**src/rtl/ifu_pkg.sv**
```systemverilog
// Shared types and constants for the instruction-fetch prefetch queue.
package ifu_pkg;

  typedef enum logic [1:0] {
    IDLE,
    REQ,
    WAIT,
    HALT
  } state_t;

  localparam logic [2:0] AR_SIZE_WORD = 3'd2;
  localparam int PC_MAX_W = 64;

  typedef struct packed {
    logic [PC_MAX_W-1:0] pc;
    logic [31:0]         inst;
    logic                fault;
  } fifo_entry_t;

  // Width of the instruction-slot index inside one bus word (at least 1 bit).
  function automatic int slot_idx_w(input int bus_w);
    return (bus_w > 32) ? $clog2(bus_w / 32) : 1;
  endfunction

endpackage

```
**src/rtl/ifu_inst_fifo.sv**
```systemverilog
// Synchronous FIFO with combinational head read and a flush that empties it in one cycle.
module ifu_inst_fifo #(
  parameter int DEPTH = 4,
  parameter int WIDTH = 97
) (
  input  logic                   clk,
  input  logic                   rst,
  input  logic                   push,
  input  logic                   pop,
  input  logic                   flush,
  input  logic [WIDTH-1:0]       din,
  output logic [WIDTH-1:0]       dout,
  output logic [$clog2(DEPTH):0] count,
  output logic                   full,
  output logic                   empty
);

  localparam int AW = $clog2(DEPTH);

  logic [WIDTH-1:0] mem [DEPTH];
  logic [AW-1:0]    wr_ptr_reg;
  logic [AW-1:0]    rd_ptr_reg;
  logic [AW:0]      count_reg;
  logic             do_push;
  logic             do_pop;

  assign full    = (count_reg == (AW+1)'(DEPTH));
  assign empty   = (count_reg == '0);
  assign count   = count_reg;
  assign do_pop  = pop && !empty;
  assign do_push = push && (!full || do_pop);
  assign dout    = mem[rd_ptr_reg];

  always_ff @(posedge clk) begin
    if (rst || flush) begin
      wr_ptr_reg <= '0;
      rd_ptr_reg <= '0;
      count_reg  <= '0;
    end else begin
      if (do_push) wr_ptr_reg <= wr_ptr_reg + 1'b1;
      if (do_pop)  rd_ptr_reg <= rd_ptr_reg + 1'b1;
      case ({do_push, do_pop})
        2'b10:   count_reg <= count_reg + 1'b1;
        2'b01:   count_reg <= count_reg - 1'b1;
        default: count_reg <= count_reg;
      endcase
    end
  end

  always_ff @(posedge clk) begin
    if (do_push) mem[wr_ptr_reg] <= din;
  end

endmodule

```
**src/rtl/ifu_prefetch_queue.sv**
```systemverilog
// Sequential fetch front end: one outstanding read, DEPTH-entry instruction queue, redirect flush.
// Optional access-fault reporting (r_err/out_fault, HALT state) is enabled by IFU_ACCESS_FAULT_EN.
module ifu_prefetch_queue
  import ifu_pkg::*;
#(
  parameter int              XLEN     = 64,
  parameter int              BUS_W    = 64,
  parameter int              DEPTH    = 4,
  parameter logic [XLEN-1:0] RESET_PC = 64'h80000000
) (
  input  logic             clk,
  input  logic             rst,
  input  logic             redirect_valid,
  input  logic [XLEN-1:0]  redirect_pc,
  output logic             out_valid,
  input  logic             out_ready,
  output logic [31:0]      out_inst,
  output logic [XLEN-1:0]  out_pc,
  output logic             ar_valid,
  input  logic             ar_ready,
  output logic [XLEN-1:0]  ar_addr,
  output logic [2:0]       ar_size,
  input  logic             r_valid,
  output logic             r_ready,
  input  logic [BUS_W-1:0] r_data
`ifdef IFU_ACCESS_FAULT_EN
  ,
  input  logic             r_err,
  output logic             out_fault
`endif
);

  localparam int NSLOT = BUS_W / 32;
  localparam int SW    = slot_idx_w(BUS_W);
  localparam int CW    = $clog2(DEPTH) + 1;

  state_t          state_reg, state_next;
  logic [XLEN-1:0] pc_reg, pc_next;
  logic [XLEN-1:0] ar_addr_reg, ar_addr_next;
  logic            discard_reg, discard_next;
  logic            push;
  logic            pop;
  logic            fifo_full;
  logic            fifo_empty;
  logic [CW-1:0]   fifo_count;
  logic [31:0]     sel_inst;
  logic            resp_err;
  logic [XLEN-1:0] redirect_target;
  fifo_entry_t     push_entry;
  fifo_entry_t     head_entry;

  assign redirect_target = {redirect_pc[XLEN-1:2], 2'b00};

`ifdef IFU_ACCESS_FAULT_EN
  assign resp_err = r_err;
`else
  assign resp_err = 1'b0;
`endif

  generate
    if (NSLOT == 1) begin : g_single_slot
      assign sel_inst = r_data[31:0];
    end else begin : g_multi_slot
      logic [SW-1:0] slot;
      assign slot     = pc_reg[2 +: SW];
      assign sel_inst = r_data[32*slot +: 32];
    end
  endgenerate

  always_ff @(posedge clk) begin
    if (rst) begin
      state_reg   <= IDLE;
      pc_reg      <= RESET_PC;
      ar_addr_reg <= RESET_PC;
      discard_reg <= 1'b0;
    end else begin
      state_reg   <= state_next;
      pc_reg      <= pc_next;
      ar_addr_reg <= ar_addr_next;
      discard_reg <= discard_next;
    end
  end

  // A redirect in REQ marks the still-pending request as stale right away;
  // the flag only takes effect on the response seen in WAIT.
  always_comb begin
    state_next   = state_reg;
    pc_next      = pc_reg;
    ar_addr_next = ar_addr_reg;
    discard_next = discard_reg;
    push         = 1'b0;
    case (state_reg)
      IDLE: begin
        if (!redirect_valid && !fifo_full) begin
          state_next   = REQ;
          ar_addr_next = pc_reg;
        end
      end
      REQ: begin
        if (ar_ready) state_next = WAIT;
        if (redirect_valid) discard_next = 1'b1;
      end
      WAIT: begin
        if (r_valid) begin
          state_next   = IDLE;
          discard_next = 1'b0;
          if (!discard_reg && !redirect_valid) begin
            push = 1'b1;
            if (resp_err) state_next = HALT;
            else          pc_next    = pc_reg + XLEN'(4);
          end
        end else if (redirect_valid) begin
          discard_next = 1'b1;
        end
      end
      HALT: begin
        if (redirect_valid) state_next = IDLE;
      end
      default: state_next = IDLE;
    endcase
    if (redirect_valid) pc_next = redirect_target;
  end

  always_comb begin
    push_entry       = '0;
    push_entry.pc    = PC_MAX_W'(pc_reg);
    push_entry.inst  = resp_err ? 32'd0 : sel_inst;
    push_entry.fault = resp_err;
  end

  ifu_inst_fifo #(
    .DEPTH(DEPTH),
    .WIDTH($bits(fifo_entry_t))
  ) u_fifo (
    .clk  (clk),
    .rst  (rst),
    .push (push),
    .pop  (pop),
    .flush(redirect_valid),
    .din  (push_entry),
    .dout (head_entry),
    .count(fifo_count),
    .full (fifo_full),
    .empty(fifo_empty)
  );

  assign out_valid = (fifo_count != '0);
  assign pop       = out_valid && out_ready;
  assign out_inst  = fifo_empty ? 32'd0 : head_entry.inst;
  assign out_pc    = fifo_empty ? '0 : head_entry.pc[XLEN-1:0];
`ifdef IFU_ACCESS_FAULT_EN
  assign out_fault = fifo_empty ? 1'b0 : head_entry.fault;
`endif

  assign ar_valid = (state_reg == REQ);
  assign ar_addr  = ar_addr_reg;
  assign ar_size  = AR_SIZE_WORD;
  assign r_ready  = (state_reg == WAIT);

endmodule

```
**config.mk**
```make
export PLATFORM = ihp-sg13g2
export DESIGN_NAME = ifu_prefetch_queue
export DESIGN_NICKNAME = d
export VERILOG_FILES = /design/src/rtl/ifu_pkg.sv /design/src/rtl/ifu_inst_fifo.sv /design/src/rtl/ifu_prefetch_queue.sv
export SDC_FILE = /design/constraint.sdc
export NUM_CORES = 1
export LEC_CHECK = 0
export BUFFER_PORTS_ARGS = -buffer_cell sg13g2_buf_4
export CORE_MARGIN = 17
export CORE_UTILIZATION = 45
export DETAILED_ROUTE_END_ITERATION = 8
export HOLD_SLACK_MARGIN = 0.06
export PLACE_DENSITY = 0.69
export SLEW_MARGIN = 30
export SYNTH_ARGS = -nofsm -noshare
export SYNTH_HDL_FRONTEND = slang
export SYNTH_HIERARCHICAL = 1
export SYNTH_SLANG_ARGS = --single-unit
```
**constraint.sdc**
```tcl
create_clock -name clk -period 5.3 [get_ports clk]
set_input_delay 1.325 -clock clk [delete_from_list [all_inputs] [get_ports clk]]
set_output_delay 1.325 -clock clk [all_outputs]
set_load 0.05 [all_outputs]
```
**ihp-sg13g2_excerpts/config.mk**
```make
# Excerpt of ihp-sg13g2/config.mk
# A value set with ?= is a default, which the design's own settings replace.
export DONT_USE_CELLS += \
sg13g2_lgcp_1 \
sg13g2_sighold \
sg13g2_slgcp_1 \
sg13g2_dfrbp_2
export MIN_ROUTING_LAYER    ?= Metal2
export MAX_ROUTING_LAYER    ?= Metal5
```
**ihp-sg13g2_excerpts/tech.lef**
```lef
# Excerpt of ihp-sg13g2/lef/sg13g2_tech.lef
LAYER Metal1
  TYPE ROUTING ;
  DIRECTION HORIZONTAL ;
  PITCH 0.42 ;
  WIDTH 0.16 ;
END Metal1
LAYER Metal2
  TYPE ROUTING ;
  DIRECTION VERTICAL ;
  PITCH 0.48 ;
  WIDTH 0.20 ;
END Metal2
LAYER Metal3
  TYPE ROUTING ;
  DIRECTION HORIZONTAL ;
  PITCH 0.42 ;
  WIDTH 0.20 ;
END Metal3
LAYER Metal4
  TYPE ROUTING ;
  DIRECTION VERTICAL ;
  PITCH 0.48 ;
  WIDTH 0.20 ;
END Metal4
LAYER Metal5
  TYPE ROUTING ;
  DIRECTION HORIZONTAL ;
  PITCH 0.42 ;
  WIDTH 0.20 ;
END Metal5
# Excerpt of ihp-sg13g2/lef/sg13g2_stdcell.lef
SITE CoreSite
  CLASS CORE ;
  SIZE 0.48 BY 3.78 ;
END CoreSite
```
**ihp-sg13g2_excerpts/setRC.tcl**
```tcl
# Excerpt of ihp-sg13g2/setRC.tcl
# kohm/um and pF/um, for estimates until the routed wires are extracted.
set_layer_rc -layer Metal2 -resistance 2.53519E-03 -capacitance 1.69121E-04
set_layer_rc -layer Metal3 -resistance 1.54329E-03 -capacitance 1.82832E-04
set_layer_rc -layer Metal4 -resistance 6.31424E-04 -capacitance 1.66454E-04
set_layer_rc -layer Metal5 -resistance 6.84051E-04 -capacitance 8.57431E-05
set_wire_rc -signal -resistance 2.07259E-03 -capacitance 1.73072E-04
set_wire_rc -clock -resistance 2.48603E-03 -capacitance 1.44812E-04
```
**ihp-sg13g2_excerpts/cells.lib**
```liberty
/* Excerpt of the cell library that the flow read, with its values unchanged. It holds, for a
   selection of cell families, the type with the most total area after synthesis (run 1). It also
   covers part of the worst setup path after synthesis (run 1). Some of that path's arcs have their
   delay table, with only the index points near the path's slews and loads. Of an arc's conditions,
   only those that set its delay on the path are kept. Everything else is left out. */
/* ihp-sg13g2/lib/sg13g2_stdcell_typ_1p20V_25C.lib */
library (sg13g2_stdcell_typ_1p20V_25C) {
  delay_model : table_lookup;
  capacitive_load_unit (1,pf);
  leakage_power_unit : "1pW";
  time_unit : "1ns";
  voltage_unit : "1V";
  nom_temperature : 25;
  nom_voltage : 1.2;
  operating_conditions (sg13g2_stdcell_typ_1p20V_25C) {
    process : 1;
    temperature : 25;
    voltage : 1.2;
  }
  lu_table_template (TIMING_DELAY_7x7ds1) {
    variable_1 : input_net_transition;
    variable_2 : total_output_net_capacitance;
  }
  cell (sg13g2_a21oi_1) {
    area : 9.072;
    cell_leakage_power : 114.477;
    pin (Y) {
      direction : "output";
      function : "!((A1*A2)+B1)";
      max_capacitance : 0.3;
    }
    pin (A1) {
      direction : "input";
      capacitance : 0.00301392;
    }
    pin (A2) {
      direction : "input";
      capacitance : 0.00304949;
    }
    pin (B1) {
      direction : "input";
      capacitance : 0.00287829;
    }
  }
  cell (sg13g2_and2_1) {
    area : 9.072;
    pin (X) {
      direction : "output";
      function : "(A*B)";
      max_capacitance : 0.3;
      timing () {
        related_pin : "B";
        timing_sense : positive_unate;
        timing_type : combinational;
        cell_rise (TIMING_DELAY_7x7ds1) {
          index_1 ("0.0186, 0.0966");
          index_2 ("0.001, 0.0234, 0.039");
          values ( \
            "0.0708644, 0.139707, 0.183297", \
            "0.101782, 0.171414, 0.21506" \
          );
        }
      }
    }
    pin (A) {
      direction : "input";
      capacitance : 0.00254256;
    }
    pin (B) {
      direction : "input";
      capacitance : 0.00253612;
    }
  }
  cell (sg13g2_buf_2) {
    area : 9.072;
    pin (X) {
      direction : "output";
      function : "A";
      max_capacitance : 0.6;
      timing () {
        related_pin : "A";
        timing_sense : positive_unate;
        timing_type : combinational;
        cell_rise (TIMING_DELAY_7x7ds1) {
          index_1 ("0.0186, 0.0966");
          index_2 ("0.001, 0.0468");
          values ( \
            "0.0560683, 0.126202", \
            "0.0935084, 0.164723" \
          );
        }
      }
    }
    pin (A) {
      direction : "input";
      capacitance : 0.00261926;
    }
  }
  cell (sg13g2_buf_8) {
    area : 23.5872;
    pin (X) {
      direction : "output";
      function : "A";
      max_capacitance : 2.4;
      timing () {
        related_pin : "A";
        timing_sense : positive_unate;
        timing_type : combinational;
        cell_rise (TIMING_DELAY_7x7ds1) {
          index_1 ("0.0186, 0.0966");
          index_2 ("0.001, 0.1872");
          values ( \
            "0.0558704, 0.128711", \
            "0.0936785, 0.167695" \
          );
        }
      }
    }
    pin (A) {
      direction : "input";
      capacitance : 0.00856578;
    }
  }
  cell (sg13g2_dfrbpq_1) {
    area : 48.9888;
    cell_leakage_power : 510.516;
    pin (Q) {
      direction : "output";
      function : "IQ";
      max_capacitance : 0.3;
    }
    pin (CLK) {
      direction : "input";
      capacitance : 0.00276968;
    }
    pin (D) {
      direction : "input";
      capacitance : 0.00141962;
    }
    pin (RESET_B) {
      direction : "input";
      capacitance : 0.00508666;
    }
    ff (IQ,IQN) {
      clear : "RESET_B'";
      clocked_on : "CLK";
      next_state : "D";
    }
  }
  cell (sg13g2_mux2_1) {
    area : 18.144;
    cell_leakage_power : 246.339;
    pin (X) {
      direction : "output";
      function : "(!S*A0)+(S*A1)";
      max_capacitance : 0.3;
      timing () {
        related_pin : "S";
        timing_sense : negative_unate;
        timing_type : combinational;
        when : "(A0 * !A1)";
        cell_fall (TIMING_DELAY_7x7ds1) {
          index_1 ("0.0186, 0.0966, 0.174");
          index_2 ("0.001, 0.0234");
          values ( \
            "0.138607, 0.204684", \
            "0.171992, 0.237997", \
            "0.193266, 0.259153" \
          );
        }
      }
    }
    pin (A0) {
      direction : "input";
      capacitance : 0.00278055;
    }
    pin (A1) {
      direction : "input";
      capacitance : 0.00288461;
    }
    pin (S) {
      direction : "input";
      capacitance : 0.00505031;
    }
  }
  cell (sg13g2_nand2_1) {
    area : 7.2576;
    cell_leakage_power : 81.2456;
    pin (Y) {
      direction : "output";
      function : "!(A*B)";
      max_capacitance : 0.3;
    }
    pin (A) {
      direction : "input";
      capacitance : 0.00288593;
    }
    pin (B) {
      direction : "input";
      capacitance : 0.00297812;
    }
  }
  cell (sg13g2_nor2_1) {
    area : 7.2576;
    pin (Y) {
      direction : "output";
      function : "!(A+B)";
      max_capacitance : 0.3;
      timing () {
        related_pin : "A";
        timing_sense : negative_unate;
        timing_type : combinational;
        cell_rise (TIMING_DELAY_7x7ds1) {
          index_1 ("0.0186, 0.0966");
          index_2 ("0.001, 0.0234");
          values ( \
            "0.0419479, 0.172917", \
            "0.0656106, 0.20404" \
          );
        }
      }
    }
    pin (A) {
      direction : "input";
      capacitance : 0.00304068;
    }
    pin (B) {
      direction : "input";
      capacitance : 0.00291906;
    }
  }
  cell (sg13g2_nor2b_1) {
    area : 9.072;
    cell_leakage_power : 130.258;
    pin (Y) {
      direction : "output";
      function : "!(A+!B_N)";
      max_capacitance : 0.3;
    }
    pin (A) {
      direction : "input";
      capacitance : 0.00292348;
    }
    pin (B_N) {
      direction : "input";
      capacitance : 0.00226593;
    }
  }
  cell (sg13g2_o21ai_1) {
    area : 9.072;
    pin (Y) {
      direction : "output";
      function : "!((A1+A2)*B1)";
      max_capacitance : 0.3;
      timing () {
        related_pin : "B1";
        timing_sense : negative_unate;
        timing_type : combinational;
        when : "(!A1 * A2)";
        cell_fall (TIMING_DELAY_7x7ds1) {
          index_1 ("0.0186, 0.0966, 0.174");
          index_2 ("0.001, 0.0234");
          values ( \
            "0.0305325, 0.125421", \
            "0.0513187, 0.164905", \
            "0.0623565, 0.198658" \
          );
        }
      }
    }
    pin (A1) {
      direction : "input";
      capacitance : 0.00337155;
    }
    pin (A2) {
      direction : "input";
      capacitance : 0.0033406;
    }
    pin (B1) {
      direction : "input";
      capacitance : 0.00320963;
    }
  }
}
```
* Use of the excerpt's cells after synthesis (run 1)
** Instances and area
- dfrbpq_1 :: count 524, total area 25670.1 um^2
- mux2_1 :: count 422, total area 7656.8 um^2
- nand2_1 :: count 167, total area 1212.0 um^2
- a21oi_1 :: count 115, total area 1043.3 um^2
- nor2b_1 :: count 112, total area 1016.1 um^2
- buf_8 :: count 21, total area 495.3 um^2
- o21ai_1 :: count 46, total area 417.3 um^2
- nor2_1 :: count 29, total area 210.5 um^2
- buf_2 :: count 20, total area 181.4 um^2
- and2_1 :: count 15, total area 136.1 um^2
- other types (28) :: count 489, total area 8356.9 um^2
- total :: count 1960, total area 46395.8 um^2

* Worst setup path after synthesis (run 1), arc by arc
OpenSTA, ideal clock, no wires.
** Launch
- Kind :: input -> register
- Input arrival :: 1.3250 ns
** Arc by arc
- buf_1 :: pins A -> X, edge in and out fall -> fall, input transition 0.0000 ns, load capacitance 0.0104 pF, cell delay 0.0680 ns, arrival at the output 1.3930 ns
- buf_1 :: pins A -> X, edge in and out fall -> fall, input transition 0.0414 ns, load capacitance 0.0262 pF, cell delay 0.1242 ns, arrival at the output 1.5171 ns
- buf_1 :: pins A -> X, edge in and out fall -> fall, input transition 0.0883 ns, load capacitance 0.0280 pF, cell delay 0.1487 ns, arrival at the output 1.6658 ns
- buf_1 :: pins A -> X, edge in and out fall -> fall, input transition 0.0938 ns, load capacitance 0.0287 pF, cell delay 0.1527 ns, arrival at the output 1.8185 ns
- nor2_1 :: pins A -> Y, edge in and out fall -> rise, input transition 0.0960 ns, load capacitance 0.0027 pF, cell delay 0.0757 ns, arrival at the output 1.8942 ns
- buf_2 :: pins A -> X, edge in and out rise -> rise, input transition 0.0591 ns, load capacitance 0.0230 pF, cell delay 0.1094 ns, arrival at the output 2.0037 ns
- and2_1 :: pins B -> X, edge in and out rise -> rise, input transition 0.0588 ns, load capacitance 0.0033 pF, cell delay 0.0939 ns, arrival at the output 2.0976 ns
- o21ai_1 :: pins B1 -> Y, edge in and out rise -> fall, input transition 0.0285 ns, load capacitance 0.0108 pF, cell delay 0.0755 ns, arrival at the output 2.1731 ns
- nor2_1 :: pins B -> Y, edge in and out fall -> rise, input transition 0.0833 ns, load capacitance 0.0039 pF, cell delay 0.0726 ns, arrival at the output 2.2458 ns
- buf_4 :: pins A -> X, edge in and out rise -> rise, input transition 0.0626 ns, load capacitance 0.0319 pF, cell delay 0.1198 ns, arrival at the output 2.3656 ns
- buf_8 :: pins A -> X, edge in and out rise -> rise, input transition 0.0498 ns, load capacitance 0.0877 pF, cell delay 0.1051 ns, arrival at the output 2.4707 ns
- buf_16 :: pins A -> X, edge in and out rise -> rise, input transition 0.0572 ns, load capacitance 0.0510 pF, cell delay 0.0846 ns, arrival at the output 2.5553 ns
- mux2_1 :: pins S -> X, edge in and out rise -> fall, input transition 0.0283 ns, load capacitance 0.0014 pF, cell delay 0.1440 ns, arrival at the output 2.6993 ns
** End of the path
- Arrival time :: 2.6993 ns
- Data required time :: 5.1778 ns
- Setup slack :: 2.4784 ns

==> results of run 1 <==
## metal layers
| layer | GRT usage (%) | vias up | part of all wire (%) |
|---|---|---|---|
| Metal1 | - | 8907 | - |
| Metal2 | 20.8 | 7778 | 47 |
| Metal3 | 18.2 | 222 | 52 |
| Metal4 | 0.0909 | 0 | 1.3 |
| Metal5 | 0 | - | 0 |
## final cells by class
cell class              count  share of cell area (%)
flip-flops and latches    520                    44.0
clock buffers              97                    7.59
tie cells                 533                    6.68
multi-input cells        1241                    31.5
inverters                  18                   0.172
repair buffers            517                    10.1
## report_power, final
group / total (W) / switching, W / internal (W)
Clock: 0.00390 / 0.00124 / 0.00265
Combinational: 0.000599 / 0.000270 / 0.000329
Sequential: 0.00564 / 0.0000840 / 0.00556
Total: 0.0101 / 0.00160 / 0.00854
## metrics by stage
stage                     instance area (um2)  total power [W]  std cells  hold WS, ns
final                                   57900           0.0101       2926        0.302
after global routing                    57900           0.0104       2926        0.319
after detailed placement                53500          0.00627       2829        0.295
after floorplan                         49900          0.00607       2481        0.283
after CTS                               57900           0.0102       2926        0.307
after global placement                  53500          0.00626       2829        0.291
## worst reg2reg max path, stage by stage (launching register included)
cell      delay [ns]
dfrbpq_1        0.23
nand2b_2        0.19
inv_2           0.12
nand2_2         0.22
nor2_1          0.31
o21ai_1         0.18
nor3_1          0.59
buf_1           0.22
buf_1           0.23
buf_1           0.30
mux2_1          0.23
## path summary, 6_finish.rpt
kind                                      end                       from  depth (start not counted)  slack (ns)
setup / recovery  u_fifo/mem[2][83]$_DFFE_PP_                    r_valid                         10        1.51
hold / removal       ar_addr[15]$_SDFFE_PP0P_   ar_addr[15]$_SDFFE_PP0P_                          2        0.30
setup reg to reg  u_fifo/mem[2][83]$_DFFE_PP_  state_reg[0]$_SDFFE_PP0P_                         10        2.36
hold reg to reg      ar_addr[15]$_SDFFE_PP0P_   ar_addr[15]$_SDFFE_PP0P_                          2        0.30
==> impl_metrics.toml, run 1 <==
[sta]
grt_setup_unrepaired = "no"
timing.final.ws_setup_ns = 1.51
drv_fanout = 1
finalSetupViolCount = 0
maxClockFrequency_mhz = 264
timing.final.crit_period_ns = 3.79
maxSlewViolCount = 0
timing.clock.skew_ns = 0.0139
finalSetupTns_ns = 0
timing.final.crit_share_pct = 71.5
final_hold_violations = 0
worst_slew_pin_slew_ns = 1.01
worst_slew_margin_rel_pct = 59.7

[clock_tree]
cts_tree = "done"
cts_num_sinks = 520
cts_resized = 0
post-cts-setup-buffer-count = 0
number_of_hold_buffers_added_after_cts = 0
clock_tree.root_cell = "buf_16"
worst_setup_hold_path_clk_slew_ns = 0.02
clk-insertion-delay-late_ns = 0.34
maximum_buffer_depth_of_the_clock_tree = 3
cts_htree_levels = 4
cts_buffers = 82

[final_layout]
layout_commonest_cell = "tiehi"
final-seq-area_um2 = 25500
num-fill-cells = 5031
post_route_cells_drive_above_1_share_pct = 14.1
util_after_layout_pct = 57.1
n_antenna_cell = 0
most-common-layout-cells = "tiehi, dfrbpq_1, mux2_1"
finalNetCount = 3047
multi_input_comb_area_um2 = 18200
areaGrowthSynthToFinish_pct = 25.7
largest_register_ff_count = 384

[critical_path]
crit_family = "simple AND/OR/NAND/NOR gates"
critical_path_buf_inv_count = 4
worstPathCellList = "buf_4 > nor2b_1 > nand2_2 > nor2_1 > o21ai_1 > nor3_1 > buf_1 > buf_1 > buf_1 > mux2_1"
worst_ep_required_time_ns = 5.51
critical-path-max-stage-delay_ns = 0.59
critical_path_arrival_ns = 4.00
critPathMostFrequentCell = "buf_1"
crit_path_end_kind = "flop"
critical_path.max_fanout = 8
setup.worst_path.start_class = "input pin"
slowest_cell_on_crit_path = "nor3_1"
path_class = "input pin to flop"

[die]
n_tap_cell = 0
die-width_um = 354
die_area_um2 = 125000
num_rows = 84
floorplan.initialDensity_pct = 45.4
die_height_um = 354
coreArea_um2 = 102000
io_pins = 300

[run]
maxCapViolations = 0

[routing]
finalWirelength_um = 94300
metal3_wirelength_um = 49000
route.detailed.vias_per_inst = 5.78
avg_wl_per_cell_um = 32.2
routed_length_on_metal4_um = 1210
drtAntennaViolNets = 0
post_route_drc = 0
wirelength_metal2_um = 44100
drt_first_pass_iters = 4
first_iter_violations = 745
num_vias = 16900

[grt]
global_route.usage.total_pct = 9.72
grt_first_pass_wirelength_um = 141000
antenna_violations_before_repair = 0
first_global_vias = 18600
overflow = 0
pin_count_of_the_biggest_net_entering_global_routing = 17

[placement]
place.gp.congestion = 0.565
buffer_ports.inserted = 292
dp.final_hpwl_um = 73700
setup_slack_after_placement_ns = 1.21

[yosys]
synthesis.area_um2 = 46100
synth_area_per_cell_um2 = 23.6
netlist_instances = 1951
synth_warnings = 4

[pwr]
peakVddDrop_mv = 4.20
power-per-cell-area_nw_per_um2 = 175
cellLeakagePower_nw = 3140

[min_path]
min_path_type = "flop to flop"

[run_status]
outcome = "finished with violations"
violations = "fanout limit"
Note: power is estimated with default switching activity, not from simulation.
==> inputs of run 2 (changes only) <==
clock period = 3.7 ns   (was 5.3 ns; I/O delays follow)
==> impl_metrics.toml, run 2 (synthesized netlist as in run 1, its figures left out) <==
[pwr]
peakVddDrop_mv = 2.53
report.power.total_w = 0.0145
cellLeakagePower_nw = 3130
power.switching_w = 0.00230
power-per-cell-area_nw_per_um2 = 250
clkPwrFrac_pct = 38.4
power_switching_share_pct = 15.8
power.combinational.fraction_pct = 6.0
pwr-share-seq_pct = 55.6
internal_power_w = 0.0122

[grt]
grt_most_used_layer = "Metal2"
grt.metal3_usage_pct = 18.1
overflow = 0
groute.layer.metal2.usage_pct = 21.5
antenna_violations_before_repair = 0
global_route.usage.total_pct = 9.85
use_metal4_pct = 0.0168
pin_count_of_the_biggest_net_entering_global_routing = 17
grt_first_pass_wirelength_um = 143000
first_global_vias = 18600

[run]
maxCapViolations = 0

[die]
n_tap_cell = 0
die_area_um2 = 125000
die-width_um = 354
coreArea_um2 = 102000
floorplan.initialDensity_pct = 45.4
num_rows = 84
die_height_um = 354
io_pins = 300

[final_layout]
areaGrowthSynthToFinish_pct = 26.0
num-fill-cells = 5053
final-seq-area_um2 = 25500
n_antenna_cell = 0
most-common-layout-cells = "tiehi, dfrbpq_1, mux2_1"
post_route_cells_drive_above_1_share_pct = 14.7
multi_input_comb_area_um2 = 18200
layout_commonest_cell = "tiehi"
finalNetCount = 3062
largest_register_ff_count = 384

[critical_path]
critical_path.max_fanout = 8
crit_family = "buffers and inverters"
slowest_cell_on_crit_path = "dfrbpq_1"
worstPathCellList = "buf_2 > buf_1 > mux4_1 > nor2b_1 > buf_4"
critical-path-max-stage-delay_ns = 0.44
crit_path_end_kind = "primary output"
worst_ep_required_time_ns = 2.77
path_class = "flop to primary output"
critical_path_buf_inv_count = 3
critical_path_arrival_ns = 1.98
setup.worst_path.start_class = "flop"

[sta]
maxSlewViolCount = 0
timing.final.crit_share_pct = 78.5
timing.final.ws_setup_ns = 0.797
timing.final.crit_period_ns = 2.90
finalSetupViolCount = 0
grt_setup_unrepaired = "no"
drv_fanout = 1
final_hold_violations = 0
timing.clock.skew_ns = 0.0105
finalSetupTns_ns = 0
worst_slew_margin_rel_pct = 71.9
worst_slew_pin_slew_ns = 0.706
maxClockFrequency_mhz = 344

[clock_tree]
cts_tree = "done"
cts_htree_levels = 4
clock_tree.root_cell = "buf_16"
maximum_buffer_depth_of_the_clock_tree = 3
worst_setup_hold_path_clk_slew_ns = 0.02
clk-insertion-delay-late_ns = 0.34
post-cts-setup-buffer-count = 0
cts_num_sinks = 520
cts_resized = 0
cts_buffers = 82
number_of_hold_buffers_added_after_cts = 0

[routing]
num_vias = 16900
first_iter_violations = 776
finalWirelength_um = 95200
drt_first_pass_iters = 5
drtAntennaViolNets = 0
route.detailed.vias_per_inst = 5.75
post_route_drc = 0
avg_wl_per_cell_um = 32.4

[placement]
dp.final_hpwl_um = 74600
buffer_ports.inserted = 292
place.gp.congestion = 0.572
setup_slack_after_placement_ns = 0.407

[min_path]
min_path_type = "flop to flop"

[run_status]
outcome = "finished with violations"
violations = "fanout limit"
run 2: changes by cell type in the layout (fill, tap and decap cells not counted), sizes merged:
cell / change
buf: +15
run 2: final cells by class:
| class | count | share of cell area, % |
|---|---|---|
| repair buffers | 532 | 10.4 |
| clock buffers | 97 | 7.58 |
| inverters | 18 | 0.172 |
| tie cells | 533 | 6.66 |
| flip-flops and latches | 520 | 43.9 |
| multi-input cells | 1241 | 31.4 |
run 2: through the flow:
| step | utilization, % | instances | cell area [um2] | hold WS, ns |
|---|---|---|---|---|
| 6_report | 57.2 | 2941 | 58100 | 0.300 |
| 5_1_grt | 57.2 | 2941 | 58100 | 0.320 |
| 4_1_cts | 57.2 | 2941 | 58100 | 0.303 |
| 3_5_place_dp | 52.9 | 2844 | 53700 | 0.295 |
| 3_3_place_gp | 52.9 | 2844 | 53700 | 0.291 |
| 2_1_floorplan | - | 2481 | 49900 | 0.283 |
run 2: per-layer routing:
metal / vias to the layer above / wire length (um)
Metal5: - / 5
Metal3: 212 / 48900
Metal1: 8946 / -
Metal4: 2 / 1100
Metal2: 7747 / 45200
run 2: worst paths after layout:
path / slack [ns] / from / depth (start not counted) / to
setup / recovery: 0.80 / flop / 5 / out_inst[15]
hold / removal: 0.30 / ar_addr[13]$_SDFFE_PP0P_ / 2 / ar_addr[13]$_SDFFE_PP0P_
setup reg to reg: 1.23 / state_reg[0]$_SDFFE_PP0P_ / 10 / u_fifo/mem[3][2]$_DFFE_PP_
hold reg to reg: 0.30 / ar_addr[13]$_SDFFE_PP0P_ / 2 / ar_addr[13]$_SDFFE_PP0P_
run 2: worst register-to-register path, delay by kind of cell (launching register included):
kind            cells  stage delay (ns)
compound gates      1             0.10
buf+inv             3             0.73
flops               1             0.24
mux                 1             0.23
simple gates        5             1.05
run 2: power groups by stage:
stage | Sequential [W] | Combinational (W) | Clock [W]
6_report | 0.00808 | 0.000867 | 0.00558
5_1_grt | 0.00810 | 0.000942 | 0.00582
4_1_cts | 0.00808 | 0.000864 | 0.00562
3_5_place_dp | 0.00814 | 0.000855 | 0
3_3_place_gp | 0.00813 | 0.000846 | 0
2_1_floorplan | 0.00814 | 0.000549 | 0
==> inputs of run 3 (changes only) <==
PLACE_DENSITY = 0.72   (was 0.69)
clock period = 2.4 ns   (was 3.7 ns; I/O delays follow)
==> impl_metrics.toml, run 3 (synthesized netlist as in run 1, its figures left out) <==
[die]
die_area_um2 = 125000
num_rows = 84
die-width_um = 354
floorplan.initialDensity_pct = 45.4
coreArea_um2 = 102000
io_pins = 300
die_height_um = 354
n_tap_cell = 0

[sta]
finalSetupTns_ns = 0
finalSetupViolCount = 0
maxSlewViolCount = 0
maxClockFrequency_mhz = 438
timing.final.crit_share_pct = 95.1
timing.final.crit_period_ns = 2.28
grt_setup_unrepaired = "no"
timing.clock.skew_ns = 0.00884
drv_fanout = 1
worst_slew_margin_rel_pct = 79.7
final_hold_violations = 0
worst_slew_pin_slew_ns = 0.508

[critical_path]
critical_path_arrival_ns = 1.68
critical_path.max_fanout = 6
crit_path_end_kind = "primary output"
path_class = "flop to primary output"
worst_ep_required_time_ns = 1.80
setup.worst_path.start_class = "flop"

[routing]
drt_first_pass_iters = 5
avg_wl_per_cell_um = 32.5
post_route_drc = 0
drtAntennaViolNets = 0
first_iter_violations = 866
finalWirelength_um = 96200
num_vias = 17100
route.detailed.vias_per_inst = 5.78

[pwr]
power-per-cell-area_nw_per_um2 = 383
power.switching_w = 0.00353
peakVddDrop_mv = 13.9
power_switching_share_pct = 15.8
internal_power_w = 0.0189
cellLeakagePower_nw = 3130
pwr-share-seq_pct = 55.6
clkPwrFrac_pct = 38.4
power.combinational.fraction_pct = 6.0

[grt]
antenna_violations_before_repair = 0
overflow = 0
use_metal4_pct = 0.0505
grt_first_pass_wirelength_um = 144000
global_route.usage.total_pct = 9.93
first_global_vias = 19100
pin_count_of_the_biggest_net_entering_global_routing = 17
grt_most_used_layer = "Metal2"
grt.metal3_usage_pct = 18.7
groute.layer.metal2.usage_pct = 21.1

[min_path]
min_path_type = "flop to flop"

[clock_tree]
clock_tree.root_cell = "buf_16"
clk-insertion-delay-late_ns = 0.33
cts_htree_levels = 4
cts_buffers = 82
worst_setup_hold_path_clk_slew_ns = 0.02
cts_num_sinks = 520
cts_tree = "done"
maximum_buffer_depth_of_the_clock_tree = 3
post-cts-setup-buffer-count = 0

[run_status]
violations = "fanout limit"
outcome = "finished with violations"

[placement]
dpl_cell_area_um2 = 54100
place.gp.congestion = 0.564
dp.final_hpwl_um = 74800
buffer_ports.inserted = 292

[final_layout]
finalNetCount = 3082
postLayoutCellArea_um2 = 58500
post_route_cells_drive_above_1_share_pct = 16.1
most-common-layout-cells = "tiehi, dfrbpq_1, mux2_1"
layout_commonest_cell = "tiehi"
num-fill-cells = 4969
n_antenna_cell = 0
util_after_layout_pct = 57.7
largest_register_ff_count = 384
areaGrowthSynthToFinish_pct = 27.0

[run]
maxCapViolations = 0
[run 3: critical path: stages, from the launching register on]
cell      delay [ns]
dfrbpq_1        0.27
buf_1           0.27
buf_1           0.26
mux4_1          0.26
nor2b_1         0.14
buf_4           0.15
[run 3: power by group through the flow]
stage	combinational (W)	clock [W]	sequential [W]
6_report	0.00134	0.00859	0.0125
5_1_grt	0.00145	0.00898	0.0125
4_1_cts	0.00133	0.00865	0.0125
3_5_place_dp	0.00132	0	0.0126
3_3_place_gp	0.00130	0	0.0125
2_1_floorplan	0.000846	0	0.0126
[run 3: through the flow]
stage | power (W) | instances | hold WS [ns] | setup slack (ns)
after detailed placement | 0.0139 | 2864 | 0.300 | 0.0487
after global placement | 0.0138 | 2864 | 0.291 | 0.0610
final | 0.0224 | 2961 | 0.302 | 0.117
after global routing | 0.0229 | 2961 | 0.318 | 0.0214
after floorplan | 0.0134 | 2481 | 0.283 | 0.307
after CTS | 0.0224 | 2961 | 0.307 | 0.000244
[run 3: worst paths after layout]
check / startpoint / to / slack (ns) / depth (start not counted)
max reg2reg: pc_reg[8]$_SDFFE_PP0P_ / pc_reg[20]$_SDFFE_PP0P_ / 0.29 / 8
max: flop / out_pc[6] / 0.12 / 5
min: ar_addr[11]$_SDFFE_PP0P_ / ar_addr[11]$_SDFFE_PP0P_ / 0.30 / 2
min reg2reg: ar_addr[11]$_SDFFE_PP0P_ / ar_addr[11]$_SDFFE_PP0P_ / 0.30 / 2
[run 3: final cells by class]
| type | instances | area [um2] | area share [%] |
|---|---|---|---|
| Multi-Input combinational cell | 1241 | 18200 | 31.1 |
| Timing Repair Buffer | 552 | 6480 | 11.1 |
| Tie cell | 533 | 3870 | 6.61 |
| Clock buffer | 97 | 4400 | 7.52 |
| Inverter | 18 | 99.8 | 0.170 |
| Sequential cell | 520 | 25500 | 43.5 |
[run 3: metal layers]
| layer | wire length [um] | share of wire, % |
|---|---|---|
| Metal2 | 44700 | 47 |
| Metal3 | 50100 | 52 |
| Metal4 | 1270 | 1.3 |
| Metal5 | 57 | 0.059 |
[run 3: repair_timing]
item / 4_1_cts / 5_1_grt
endpoints found under the hold margin: 0 / 0
hold buffers: 0 / 0
pin swaps: 0 / 0
gates resized for setup: 1 / 7
endpoints found under the setup margin: 1 / 24
